[src/rtl/nibble_mem_arbiter_if.sv]
// rtl/nibble_mem_arbiter_if.sv - CPU/host request-acknowledge bus bundle for the nibble memory arbiter
interface nibble_mem_arbiter_if #(
  parameter int ADDR_W = 6,
  parameter int DATA_W = 4
);
  logic              cpu_req;
  logic              cpu_we;
  logic [ADDR_W-1:0] cpu_addr;
  logic [DATA_W-1:0] cpu_wdata;
  logic              cpu_ack;
  logic [DATA_W-1:0] cpu_rdata;
  logic              cpu_hold;

  logic              host_req;
  logic              host_we;
  logic [ADDR_W-1:0] host_addr;
  logic [DATA_W-1:0] host_wdata;
  logic              host_ack;
  logic [DATA_W-1:0] host_rdata;
  logic              host_halt;
  logic              host_go;

  modport slave (
    input  cpu_req, cpu_we, cpu_addr, cpu_wdata,
    output cpu_ack, cpu_rdata, cpu_hold,
    input  host_req, host_we, host_addr, host_wdata, host_halt, host_go,
    output host_ack, host_rdata
  );

  modport master (
    output cpu_req, cpu_we, cpu_addr, cpu_wdata,
    input  cpu_ack, cpu_rdata, cpu_hold,
    output host_req, host_we, host_addr, host_wdata, host_halt, host_go,
    input  host_ack, host_rdata
  );
endinterface

[src/rtl/nibble_mem_arbiter.sv]
// rtl/nibble_mem_arbiter.sv - shared 2^ADDR_W x DATA_W memory with round-robin CPU/host arbiter and boot hold
module nibble_mem_arbiter #(
  parameter int ADDR_W = 6,
  parameter int DATA_W = 4
) (
  input  logic                 clk,
  input  logic                 rst_p,
  nibble_mem_arbiter_if.slave  bus
);
  localparam int DEPTH = 1 << ADDR_W;
  localparam logic OWN_CPU  = 1'b0;
  localparam logic OWN_HOST = 1'b1;

  typedef enum logic [1:0] {
    S_IDLE = 2'd0,
    S_ACC  = 2'd1,
    S_DONE = 2'd2
  } state_t;

  state_t            r_state;
  state_t            w_next;

  logic              r_boot_done;
  logic              r_last_gnt;
  logic              r_gnt_owner;
  logic              r_gnt_we;
  logic [ADDR_W-1:0] r_gnt_addr;
  logic [DATA_W-1:0] r_gnt_wdata;
  logic [DATA_W-1:0] r_rdata;
  logic              r_cpu_ack;
  logic              r_host_ack;
  logic [DATA_W-1:0] r_mem [DEPTH];

  logic              w_cpu_elig;
  logic              w_host_elig;
  logic              w_pick_host;
  logic              w_grant;

  // Next-state and grant decision; requests are only looked at in IDLE
  always_comb begin
    w_next      = r_state;
    w_grant     = 1'b0;
    w_cpu_elig  = bus.cpu_req & ~bus.host_halt & r_boot_done;
    w_host_elig = bus.host_req;
    // On a tie the side not served last wins
    w_pick_host = w_host_elig & (~w_cpu_elig | (r_last_gnt == OWN_CPU));
    case (r_state)
      S_IDLE: begin
        if (w_cpu_elig | w_host_elig) begin
          w_grant = 1'b1;
          w_next  = S_ACC;
        end
      end
      S_ACC:   w_next = S_DONE;
      S_DONE:  w_next = S_IDLE;
      default: w_next = S_IDLE;
    endcase
  end

  // State register
  always_ff @(posedge clk or posedge rst_p) begin
    if (rst_p) r_state <= S_IDLE;
    else       r_state <= w_next;
  end

  // Latch the winning request so the requester may change its inputs during the access
  always_ff @(posedge clk or posedge rst_p) begin
    if (rst_p) begin
      r_gnt_owner <= OWN_CPU;
      r_gnt_we    <= 1'b0;
      r_gnt_addr  <= '0;
      r_gnt_wdata <= '0;
    end else if (w_grant) begin
      r_gnt_owner <= w_pick_host;
      r_gnt_we    <= w_pick_host ? bus.host_we    : bus.cpu_we;
      r_gnt_addr  <= w_pick_host ? bus.host_addr  : bus.cpu_addr;
      r_gnt_wdata <= w_pick_host ? bus.host_wdata : bus.cpu_wdata;
    end
  end

  // Memory access in ACC; rdata always captures the pre-write contents, acks last one cycle
  always_ff @(posedge clk or posedge rst_p) begin
    if (rst_p) begin
      for (int i = 0; i < DEPTH; i++) r_mem[i] <= '0;
      r_rdata    <= '0;
      r_cpu_ack  <= 1'b0;
      r_host_ack <= 1'b0;
      r_last_gnt <= OWN_HOST;
    end else begin
      r_cpu_ack  <= 1'b0;
      r_host_ack <= 1'b0;
      if (r_state == S_ACC) begin
        if (r_gnt_we) r_mem[r_gnt_addr] <= r_gnt_wdata;
        r_rdata    <= r_mem[r_gnt_addr];
        r_cpu_ack  <= (r_gnt_owner == OWN_CPU);
        r_host_ack <= (r_gnt_owner == OWN_HOST);
        r_last_gnt <= r_gnt_owner;
      end
    end
  end

  // Boot release is sticky until the next reset
  always_ff @(posedge clk or posedge rst_p) begin
    if (rst_p)            r_boot_done <= 1'b0;
    else if (bus.host_go) r_boot_done <= 1'b1;
  end

  assign bus.cpu_ack    = r_cpu_ack;
  assign bus.host_ack   = r_host_ack;
  assign bus.cpu_rdata  = r_rdata;
  assign bus.host_rdata = r_rdata;
  assign bus.cpu_hold   = ~r_boot_done | bus.host_halt;
endmodule

[src/flat_wrapper.sv]
// flat-port wrapper written by rule: the top's interface ports become plain ports
module nibble_mem_arbiter_flat 
#(
  parameter int ADDR_W = 6,
  parameter int DATA_W = 4
)
  (clk, rst_p, bus_cpu_req, bus_cpu_we, bus_cpu_addr, bus_cpu_wdata, bus_cpu_ack, bus_cpu_rdata, bus_cpu_hold, bus_host_req, bus_host_we, bus_host_addr, bus_host_wdata, bus_host_halt, bus_host_go, bus_host_ack, bus_host_rdata);
  nibble_mem_arbiter_if #(.ADDR_W(ADDR_W), .DATA_W(DATA_W)) bus_i ();
  input  logic clk;
  input  logic rst_p;
  input wire logic [$bits(bus_i.cpu_req)-1:0] bus_cpu_req;
  input wire logic [$bits(bus_i.cpu_we)-1:0] bus_cpu_we;
  input wire logic [$bits(bus_i.cpu_addr)-1:0] bus_cpu_addr;
  input wire logic [$bits(bus_i.cpu_wdata)-1:0] bus_cpu_wdata;
  output wire logic [$bits(bus_i.cpu_ack)-1:0] bus_cpu_ack;
  output wire logic [$bits(bus_i.cpu_rdata)-1:0] bus_cpu_rdata;
  output wire logic [$bits(bus_i.cpu_hold)-1:0] bus_cpu_hold;
  input wire logic [$bits(bus_i.host_req)-1:0] bus_host_req;
  input wire logic [$bits(bus_i.host_we)-1:0] bus_host_we;
  input wire logic [$bits(bus_i.host_addr)-1:0] bus_host_addr;
  input wire logic [$bits(bus_i.host_wdata)-1:0] bus_host_wdata;
  input wire logic [$bits(bus_i.host_halt)-1:0] bus_host_halt;
  input wire logic [$bits(bus_i.host_go)-1:0] bus_host_go;
  output wire logic [$bits(bus_i.host_ack)-1:0] bus_host_ack;
  output wire logic [$bits(bus_i.host_rdata)-1:0] bus_host_rdata;
  assign bus_i.cpu_req = bus_cpu_req;
  assign bus_i.cpu_we = bus_cpu_we;
  assign bus_i.cpu_addr = bus_cpu_addr;
  assign bus_i.cpu_wdata = bus_cpu_wdata;
  assign bus_cpu_ack = bus_i.cpu_ack;
  assign bus_cpu_rdata = bus_i.cpu_rdata;
  assign bus_cpu_hold = bus_i.cpu_hold;
  assign bus_i.host_req = bus_host_req;
  assign bus_i.host_we = bus_host_we;
  assign bus_i.host_addr = bus_host_addr;
  assign bus_i.host_wdata = bus_host_wdata;
  assign bus_i.host_halt = bus_host_halt;
  assign bus_i.host_go = bus_host_go;
  assign bus_host_ack = bus_i.host_ack;
  assign bus_host_rdata = bus_i.host_rdata;
  nibble_mem_arbiter #(.ADDR_W(ADDR_W), .DATA_W(DATA_W)) u_core (.clk(clk), .rst_p(rst_p), .bus(bus_i));
endmodule
[config.mk]
export PLATFORM = asap7
export DESIGN_NAME = nibble_mem_arbiter_flat
export DESIGN_NICKNAME = d
export VERILOG_FILES = /design/src/rtl/nibble_mem_arbiter_if.sv /design/src/rtl/nibble_mem_arbiter.sv /design/src/flat_wrapper.sv
export SDC_FILE = /design/constraint.sdc
export NUM_CORES = 1
export LEC_CHECK = 0
export ABC_CLOCK_PERIOD_IN_PS = 930
export BUFFER_PORTS_ARGS = -buffer_cell BUFx2_ASAP7_75t_R
export CORE_MARGIN = 2.5
export CORE_UTILIZATION = 45
export CORNER = BC
export DETAILED_ROUTE_END_ITERATION = 16
export SLEW_MARGIN = 20
export SYNTH_ARGS = -nofsm -noshare
export SYNTH_HDL_FRONTEND = slang
export SYNTH_SLANG_ARGS = --single-unit
[constraint.sdc]
# times in ps, capacitances in fF
create_clock -name clk -period 930 [get_ports clk]
set_clock_uncertainty 20 [all_clocks]
set_input_delay 139.5 -clock clk [delete_from_list [all_inputs] [get_ports clk]]
set_output_delay 139.5 -clock clk [all_outputs]
set_load 2 [all_outputs]
==> results of run 1 <==
sequential cells by signal, summed over array words and instances, names as in the netlist, 2 cells and up:
name	cells
u_core.bus.cpu_rdata	4
u_core.r_gnt_addr	6
u_core.r_gnt_wdata	4
u_core.r_mem	256
u_core.r_state	2
worst register-to-register path: cells and delay by family, from the launching register on:
kind | cells | stage delay, ps
AO/OA/AOI/OAI | 2 | 116
buffers and inverters | 3 | 145
flip-flops | 1 | 53
AND/OR/NAND/NOR | 3 | 68
per-stage QoR:
step                util [%]  std cells  instance area [um^2]
floorplan                  -       1814                   235
detailed placement      47.9       1891                   233
global route            49.4       1920                   240
CTS                     49.3       1918                   239
global placement        47.9       1891                   233
finish                  49.4       1920                   240
worst min path at each step:
stage	start	endpoint	cells after the start
finish	u_core.r_boot_done	u_core.r_boot_done	1
global route	u_core.r_boot_done	u_core.r_boot_done	1
CTS	u_core.r_boot_done	u_core.r_boot_done	1
detailed placement	u_core.r_boot_done	u_core.r_boot_done	1
global placement	u_core.r_boot_done	u_core.r_boot_done	1
floorplan	u_core.r_boot_done	u_core.r_boot_done	1
layout make-up:
type	instances	area share, %
clock buffers	26	2.73
clock inverters	1	0.0304
inverters	110	2.04
multi-input cells	1014	42.3
flip-flops and latches	278	43.9
well taps	162	1.97
tie cells	278	5.07
repair buffers	51	1.97
cell usage after synthesis (all sizes together):
| master | instances |
|---|---|
| OR4 | 7 |
| OAI21 | 1 |
| NAND2 | 263 |
| OA31 | 4 |
| OR3 | 51 |
| AND2 | 36 |
| AND3 | 208 |
| INV | 110 |
| OA21 | 55 |
| OR5 | 5 |
| AO32 | 5 |
| AO222 | 2 |
| NOR2 | 24 |
| TIEHI | 1 |
| AOI21 | 228 |
| AO22 | 1 |
| AO221 | 1 |
| OR2 | 8 |
| BUF | 134 |
| DFFASRHQN | 278 |
| AO21 | 5 |
| OA211 | 87 |
| AO33 | 23 |
metal layers:
layer | global-route usage [%] | vias to the layer above | routed length, um
M3 | 17.1 | 920 | 2620
M7 | 0 | - | 0
M4 | 1.52 | 51 | 514
M1 | - | 5399 | -
M5 | 1.07 | 0 | 69
M6 | 0 | 0 | 0
M2 | 21.8 | 9141 | 2180
cells by family after synthesis:
kind of cell | after synthesis | synth area share (%)
flip-flops | 278 | 47.2
AO/OA/AOI/OAI | 412 | 21.7
AND/OR/NAND/NOR | 602 | 23.8
buffers and inverters | 244 | 7.31
other | 1 | 0.0196
where the power goes:
group | internal, mW | total, mW | switching [mW]
registers | 0.591 | 0.749 | 0.158
clock network | 0.196 | 0.357 | 0.161
logic | 0.379 | 0.916 | 0.537
==> run summary, run 1 <==
area of the multi-input gates = 101 um^2
total global-route track usage = 8.54%
Cell variety after synth = 29
Setup Viol. Count Final = 0
number of nets still failing antenna checks after routing = 0
number of remaining DRC errors = 0
Post-CTS Resized = 0
final worst setup slack = 526 ps
flops & latches, synth = 278
# nets final = 1778
DIE HEIGHT = 27.3 um
period utilization = 43.4%
vias = 15500
synthesized area per cell = 0.145 um^2
Worst R2R End = u_core.bus.cpu_rdata[0]
Clock Root Buffer = BUFx8
first-pass GRT wire length = 8080 um
slowest CP cell = DFFASRHQNx1
dpl ws = 560 ps
grt total ovfl = 0
cell family with most CP delay = buffers and inverters
min Tclk post-route = 404 ps
row count = 81
pwr dens = 8430 nW/um^2
Critical Path AT = 447 ps
ant diodes = 0
R2R setup slack = 526 ps
fill count = 2548
total power = 2.02 mW
TritonCTS clock tree = built
vias in the first global route = 13400
area leader, netlist = DFFASRHQNx1
fmax = 2.48 GHz
CTS H-tree lvls = 1
slew margin rel. = 15.0%
Max Buffers Root-to-Sink = 3
num ports = 39
Sequential Area = 105 um^2
most frequent cells in the layout = DFFASRHQNx1 (278), TIEHIx1 (278), NAND2x1 (262), AOI21x1 (228), AND3x1 (208)
Area contributors post-synth = DFFASRHQNx1 (47%), AOI21x1 (12%), NAND2x1 (10%)
Final Hold Viols = 0
total die area = 744 um^2
Core Box Area = 485 um^2
yosys warns = 1
hold crit path type = flip-flop to flip-flop
CP cell instances = BUFx6f > BUFx6f > BUFx16f > OA211x2 > OR3x1 > AND3x1 > OR5x1 > OA31x2
CP bufs+invs = 3
TritonCTS buffer count = 17
synthesized netlist cell count = 1537
setup TNS = 0 ps
Initial DRT Pass Iterations = 4
Slew @ Worst Pin = 272 ps
hpwl dp = 3290 um
CP endpoint = u_core.bus.cpu_rdata[0]
outcome = completed
RSZ-0062 raised after global routing = false
reg2reg path depth = 8
total of max-cap violations = 0
Crit path required time = 974 ps
Reg clk slew, reported paths = 13 ps
Pins Over Slew Limit = 0
postcts setup bufs = 0
CTS hold repair buffers = 0
pin count of the biggest net entering global routing = 134
Die Wd = 27.3 um
final WL = 5380 um
Peak VDD IR = 3410 uV
startpoint types = flip-flop
critical path fanouts, max = 77
worst skew pair latency = 68 ps
WHS = 15.6 ps
most used cell, CP = BUFx6f
CP Launch Point = u_core.r_gnt_addr[0]
Area Growth Syn to Fin = 7.50%
Lkg Pwr = 112 nW
top cell type's share of synthesized area = 47.2%
CTS Sinks = 278
wire per inst = 2.80 um
kind of critical path = flip-flop to flip-flop
First DRT Iteration DRCs = 369
share of cells above drive strength 1 = 17.1%
via/cell ratio = 8.08
Syn Std Cell Area = 223 um^2
Reg-to-Reg Start = u_core.r_gnt_addr[0]
crit-path max cell delay = 53 ps
port bufs = 38
critical path depth in cells = 8
Initial Util = 46.0%
Final Wtd Congestion = 0.560
CP endpoint kind = flip-flop
Seq/Total Area, Yosys = 47.2%
Power figures use the tool's default switching activity.
==> run 2: changes to the inputs <==
--- a/config.mk
+++ b/config.mk
@@ -5,7 +5,7 @@
 export SDC_FILE = /design/constraint.sdc
 export NUM_CORES = 1
 export LEC_CHECK = 0
-export ABC_CLOCK_PERIOD_IN_PS = 930
+export ABC_CLOCK_PERIOD_IN_PS = 420
 export BUFFER_PORTS_ARGS = -buffer_cell BUFx2_ASAP7_75t_R
 export CORE_MARGIN = 2.5
 export CORE_UTILIZATION = 45
==> constraint.sdc (replaced) <==
# times in ps, capacitances in fF
create_clock -name clk -period 420 [get_ports clk]
set_clock_uncertainty 20 [all_clocks]
set_input_delay 63 -clock clk [delete_from_list [all_inputs] [get_ports clk]]
set_output_delay 63 -clock clk [all_outputs]
set_load 2 [all_outputs]
==> run 2 against run 1 <==
Clock power up 110%. Design area up 0.93%. Die area did not move. Via count rose by 1.4%. Register-to-register slack got worse by 460 ps. Worst setup slack worse by 460 ps. Maximum frequency rose by 15%. First-iteration DRC count increased by 14%. Global-route usage rose by 0.070 points. Non-clock buffer count increased by 27. Largest power group unchanged.
==> run summary, run 2 (synthesized netlist as in run 1, its figures left out) <==
outcome = completed
min Tclk post-route = 353 ps (-51.2 ps)
slew margin rel. = 19.3% (+4.3 points)
Final Hold Viols = 0 (unchanged)
total global-route track usage = 8.61% (+0.070 points)
Switching Power = 1.91 mW (+120%)
Peak VDD IR = 9970 uV (+190%)
TritonCTS buffer count = 17 (unchanged)
Clock Root Buffer = BUFx8
cell family with most CP delay = compound AO/OA/AOI/OAI gates
total power = 4.48 mW (+120%)
final WL = 5410 um (+0.52%)
# nets final = 1805 (+1.5%)
hold crit path type = primary input to flip-flop
ant diodes = 0 (unchanged)
hpwl dp = 3540 um (+7.6%)
CP bufs+invs = 1 (-2)
number of remaining DRC errors = 0 (unchanged)
Reg clk slew, reported paths = 14 ps (about the same)
max FFs per register = 256 (unchanged)
slowest CP cell = OA211x2
fill count = 2489 (-2.3%)
kind of critical path = flip-flop to flip-flop
RSZ-0062 raised after global routing = false
Sw Share = 42.5% (+0.23 points)
startpoint types = flip-flop
Seq pwr share = 37.6% (+0.5 points)
Pins Over Slew Limit = 0 (unchanged)
most flop-heavy register = u_core.r_mem
Slew @ Worst Pin = 258 ps (-13.9 ps)
setup TNS = 0 ps (unchanged)
Crit path required time = 461 ps (-513 ps)
first-pass GRT wire length = 8150 um (+0.90%)
CP endpoint kind = flip-flop
share of cells above drive strength 1 = 18.4% (+1.3 points)
registers with the most flip-flops = u_core.r_mem: 256 flops, u_core.r_gnt_addr: 6 flops
Initial DRT Pass Iterations = 4 (unchanged)
row count = 81 (unchanged)
Final Wtd Congestion = 0.573 (+2.2%)
TritonCTS clock tree = built
crit-path max cell delay = 61 ps (+8 ps)
clock power share = 17.1% (-0.5 points)
via/cell ratio = 8.08 (about the same)
First DRT Iteration DRCs = 420 (+14%)
total of max-cap violations = 0 (unchanged)
Die Wd = 27.3 um (unchanged)
period utilization = 83.9% (+41 points)
Placed Instances = 1914 (+1.2%)
Core Box Area = 485 um^2 (unchanged)
grt total ovfl = 0 (unchanged)
Post-CTS Resized = 0 (unchanged)
Finished Core Util = 49.9% (+0.46 points)
Finished Layout Cells = 1947 (+1.4%)
number of nets still failing antenna checks after routing = 0 (unchanged)
port bufs = 38 (unchanged)
Comb pwr share = 45.3% (about the same)
Area Growth Syn to Fin = 8.50%
Lkg Pwr = 114 nW (+1.7%)
pin count of the biggest net entering global routing = 88 (-34%)
DIE HEIGHT = 27.3 um (unchanged)
num ports = 39 (unchanged)
fmax = 2.84 GHz (+15%)
Setup Viol. Count Final = 0 (unchanged)
total die area = 744 um^2 (unchanged)
cell internal pwr = 2.57 mW (+120%)
CTS Sinks = 278 (unchanged)
CP cell instances = BUFx6f > OA211x2 > OR3x1 > AND3x1 > OR5x1 > OA31x2
WHS = 2.63 ps (-13.0 ps)
CTS H-tree lvls = 1 (unchanged)
vias in the first global route = 13400 (+0.50%)
Max Buffers Root-to-Sink = 3 (unchanged)
vias = 15700 (+1.4%)
pwr dens = 18500 nW/um^2 (+120%)
worst skew pair latency = 68 ps (about the same)
Critical Path AT = 393 ps (-54 ps)
Initial Util = 46.0% (unchanged)
critical path fanouts, max = 87 (+13%)
most frequent cells in the layout = DFFASRHQNx1 (278), TIEHIx1 (278), NAND2x1 (262), AOI21x1 (228), AND3x1 (208)
wire per inst = 2.78 um (-0.87%)
[run 2: cell type report]
cell class	count	area (um^2)	area share [%]
flip-flops and latches	278	105	43.5
multi-input cells	1014	101	41.9
tie cells	278	12.2	5.02
repair buffers	78	7.19	2.97
clock buffers	25	6.23	2.57
inverters	110	4.91	2.03
well taps	162	4.72	1.95
clock inverters	2	0.146	0.0602
[run 2: power groups by stage]
stage	Clock (mW)	Combinational [mW]	Sequential (mW)
2_1_floorplan	0	1.85	1.59
3_3_place_gp	0	1.99	1.70
3_5_place_dp	0	2.00	1.70
4_1_cts	0.770	2.00	1.68
5_1_grt	0.796	2.11	1.71
6_report	0.767	2.03	1.68
[run 2: per-stage QoR]
stage	cell area [um^2]	setup slack [ps]
after floorplan	235	92.9
after global placement	235	77.7
after detailed placement	235	78.1
after CTS	242	76.1
after global routing	242	54.4
final	242	67.5
[run 2: routing by layer]
| layer | vias to the layer above | routed length (um) | global-route usage (%) | part of all wire, % |
|---|---|---|---|---|
| M1 | 5453 | - | - | - |
| M2 | 9196 | 2190 | 22.4 | 40 |
| M3 | 1016 | 2600 | 16.9 | 48 |
| M4 | 69 | 545 | 1.43 | 10 |
| M5 | 0 | 77 | 1.22 | 1.4 |
| M6 | 0 | 0 | 0 | 0 |
| M7 | - | 0 | 0 | 0 |
[run 2: path summary, 6_finish.rpt]
check	start	end	slack (ps)	cells after the start
setup / recovery	u_core.r_gnt_addr[0]	u_core.bus.cpu_rdata[0]	67	6
hold / removal	bus_cpu_addr[4]	u_core.r_gnt_addr[4]	3	4
setup reg to reg	u_core.r_gnt_addr[0]	u_core.bus.cpu_rdata[0]	67	6
hold reg to reg	u_core.r_boot_done	u_core.r_boot_done	17	1
max in group asynchronous	rst_p	u_core.r_mem[153]	235	6
min in group asynchronous	rst_p	u_core.bus.cpu_ack	6	4
[run 2: worst reg2reg max path: cells and delay by family, from the launching register on]
family	cells	stage delay (ps)
flops	1	61
buf+inv	1	35
compound gates	2	160
simple gates	3	72
[run 2: repair_timing]
action,CTS,global route
setup endpoints to repair,0,0
setup buffers,0,0
hold buffers,4,1
endpoints found under the hold margin,3,10
==> run 3: changes to the inputs <==
--- a/config.mk
+++ b/config.mk
@@ -5,12 +5,14 @@
 export SDC_FILE = /design/constraint.sdc
 export NUM_CORES = 1
 export LEC_CHECK = 0
-export ABC_CLOCK_PERIOD_IN_PS = 420
+export ABC_AREA = 1
+export ABC_CLOCK_PERIOD_IN_PS = 310
 export BUFFER_PORTS_ARGS = -buffer_cell BUFx2_ASAP7_75t_R
 export CORE_MARGIN = 2.5
 export CORE_UTILIZATION = 45
 export CORNER = BC
 export DETAILED_ROUTE_END_ITERATION = 16
+export PLACE_DENSITY = 0.65
 export SLEW_MARGIN = 20
 export SYNTH_ARGS = -nofsm -noshare
 export SYNTH_HDL_FRONTEND = slang
==> constraint.sdc (replaced) <==
# times in ps, capacitances in fF
create_clock -name clk -period 310 [get_ports clk]
set_clock_uncertainty 20 [all_clocks]
set_input_delay 46.5 -clock clk [delete_from_list [all_inputs] [get_ports clk]]
set_output_delay 46.5 -clock clk [all_outputs]
set_load 2 [all_outputs]
==> run 3 against run 2 <==
Utilization rose by 0.93 points. Sequential share of layout area fell by 2.6 points. Non-clock buffer count grew 54. Routed wire length is 7.5% lower. Clock-buffer cell count down 3. Hold slack improved by 4.7 ps. Largest power group unchanged. Register-to-register slack got worse by 51 ps. Worst setup slack worse by 51 ps.
==> run summary, run 3 <==
Max Buffers Root-to-Sink = 3 (unchanged)
top-count cell post-synth = NAND2x1
most common cell after layout, fill and taps aside = NAND2x1
CTS Sinks = 278 (unchanged)
M3 Wirelength = 2500 um (-3.8%)
first-pass GRT wire length = 7720 um (-5.3%)
commonest cells in the netlist = NAND2x1 (503), DFFASRHQNx1 (278), OA21x2 (248)
postcts setup bufs = 0 (unchanged)
total global-route track usage = 7.79% (-0.82 points)
Die Wd = 27.7 um (+1.5%)
fill count = 2573 (+3.4%)
Area contributors post-synth = DFFASRHQNx1 (46%), NAND2x1 (19%), OA21x2 (11%)
Reg clk slew, reported paths = 17 ps (+3 ps)
Syn Std Cell Area = 232 um^2 (+3.7%)
Initial DRT Pass Iterations = 4 (unchanged)
final WL = 5000 um (-7.5%)
most frequent cells in the layout = NAND2x1 (502), DFFASRHQNx1 (278), TIEHIx1 (278), OA21x2 (248), BUFx2 (89)
TritonCTS buffer count = 17 (unchanged)
area of the multi-input gates = 116 um^2 (+14%)
CP Launch Point = u_core.r_gnt_addr[0]
flops & latches, synth = 278 (unchanged)
Finished Core Util = 50.8% (+0.93 points)
fmax = 3.41 GHz (+20%)
outcome = completed
hold crit path type = primary input to flip-flop
DIE HEIGHT = 27.7 um (+1.5%)
kind of critical path = flip-flop to flip-flop
CP endpoint kind = flip-flop
Reg-to-Reg Start = u_core.r_gnt_addr[0]
share of cells above drive strength 1 = 29.7% (+11 points)
Pins Over Slew Limit = 0 (unchanged)
vias in the first global route = 13500 (+0.67%)
Sequential Area = 105 um^2 (unchanged)
RSZ-0062 raised after global routing = false
slew margin rel. = 45.4% (+26 points)
Crit path required time = 341 ps (-120 ps)
First DRT Iteration DRCs = 318 (-24%)
Initial Util = 45.7% (-0.33 points)
Critical Path AT = 324 ps (-69 ps)
Cell variety after synth = 31 (+6.9%)
Setup Viol. Count Final = 0 (unchanged)
# nets final = 1901 (+5.3%)
hpwl dp = 3310 um (-6.4%)
min-delay src = bus_host_addr[5]
reg2reg path depth = 8 (+2)
wire per inst = 2.44 um (-12%)
prevailing post-synth register cell = DFFASRHQNx1
synthesized netlist cell count = 1535 (-0.13%)
most flop-heavy register = u_core.r_mem
ys async rst share = 100% (unchanged)
Peak VDD IR = 10800 uV (+7.9%)
M4 wire len = 395 um (-28%)
setup TNS = 0 ps (unchanged)
number of nets still failing antenna checks after routing = 0 (unchanged)
Lkg Pwr = 129 nW (+13%)
area leader, netlist = DFFASRHQNx1
top cell type's share of synthesized area = 45.5% (-1.7 points)
Seq/Total Area, Yosys = 45.5% (-1.7 points)
via/cell ratio = 7.34 (-9.1%)
critical path fanouts, max = 140 (+61%)
Core Box Area = 507 um^2 (+4.5%)
Final Hold Viols = 0 (unchanged)
total die area = 766 um^2 (+3.0%)
Hold Path Sink = u_core.r_gnt_addr[5]
worst skew pair latency = 69 ps (about the same)
number of remaining DRC errors = 0 (unchanged)
pwr dens = 26200 nW/um^2 (+41%)
row count = 83 (+2.5%)
R2R setup slack = 17 ps (-51 ps)
vias = 15000 (-4.4%)
WHS = 7.28 ps (+4.65 ps)
hold depth = 4 (unchanged)
max FFs per register = 256 (unchanged)
grt total ovfl = 0 (unchanged)
min Tclk post-route = 293 ps (-59.2 ps)
registers with the most flip-flops = u_core.r_mem: 256 flops, u_core.r_gnt_addr: 6 flops
Clock Root Buffer = BUFx8
period utilization = 94.6% (+11 points)
Worst R2R End = u_core.bus.cpu_rdata[0]
total of max-cap violations = 0 (unchanged)
Final Wtd Congestion = 0.556 (-2.9%)
port bufs = 38 (unchanged)
num ports = 39 (unchanged)
pin count of the biggest net entering global routing = 141 (+60%)
startpoint types = flip-flop
yosys warns = 1 (unchanged)
TritonCTS clock tree = built
synthesized area per cell = 0.151 um^2 (+3.8%)
ant diodes = 0 (unchanged)
Area Growth Syn to Fin = 11.3%
CTS H-tree lvls = 1 (unchanged)
DRT M2 WL = 2020 um (-7.6%)
Slew @ Worst Pin = 175 ps (-83.5 ps)
run 3: changes by cell type in the layout (fill, tap and decap cells not counted), sizes merged, moves of 38 or more:
cell	delta
AND3	-189
OR3	-51
OAI21	+44
AOI21	-206
NAND3	+77
INV	-69
NAND2	+304
AO21	+38
BUF	+51
OA211	-83
OA21	+193
run 3: layout make-up:
type,count,area share (%)
Tie cell,278,4.72
Inverter,37,0.713
Sequential cell,278,40.9
Tap cell,166,1.88
Timing Repair Buffer,132,4.46
Clock inverter,6,0.192
Multi-Input combinational cell,1129,44.9
Clock buffer,22,2.23
run 3: cell families (layout without fill, tap and decap cells):
| group | count (synthesis) | count (layout) | synth area share, % |
|---|---|---|---|
| AO/OA/AOI/OAI | 383 | 383 | 17.5 |
| buffers and inverters | 127 | 197 | 4.47 |
| flip-flops | 278 | 278 | 45.5 |
| other | 1 | 278 | 0.0189 |
| AND/OR/NAND/NOR | 746 | 746 | 32.5 |
run 3: repair_timing:
action | in CTS | in global routing
endpoints found under the setup margin | 0 | 4
hold endpoints to repair | 56 | 0
gates resized for setup | 0 | 1
hold buffers | 49 | 0
run 3: report_power, final:
part           total [mW]  leakage (nW)  switching [mW]  internal, mW
Clock                1.02          6.00           0.493         0.526
Combinational        3.49          93.7            2.03          1.46
Sequential           2.23          29.2           0.437          1.79
run 3: how the worst max path moves through the flow:
stage | cells after the start | endpoint
global placement | 10 | u_core.bus.cpu_rdata[2]
floorplan | 1 | u_core.r_last_gnt
finish | 8 | u_core.bus.cpu_rdata[0]
CTS | 6 | u_core.r_mem[174]
global route | 6 | u_core.r_mem[31]
detailed placement | 6 | u_core.r_mem[47]
run 3: routing by layer:
layer  part of all wire [%]  vias to the layer above  track usage [%]
M2                       40                     8861             19.6
M5                      1.7                        0             1.07
M3                       50                      725             16.1
M6                        0                        0                0
M7                        0                        -                0
M1                        -                     5390                -
M4                      7.9                       63            0.959
run 3: worst max-delay path: stages (launching register included):
cell and delay (ps):
DFFASRHQNx1 53, BUFx24 36, NAND2x1 38, NAND3x1 12
NAND2x1 13, OAI21x1 10, NAND2x1 14, NOR3x1 15
AOI21x1 11
run 3: stage by stage:
step           instances  worst slack (ps)  power (mW)  instance area [um^2]
5_1_grt             2048              11.4        6.97                   258
6_report            2048              16.7        6.74                   258
2_1_floorplan       1812              57.7        5.31                   244
3_3_place_gp        1971              50.9        5.66                   248
4_1_cts             2048              35.3        6.74                   258
3_5_place_dp        1971              42.3        5.68                   248
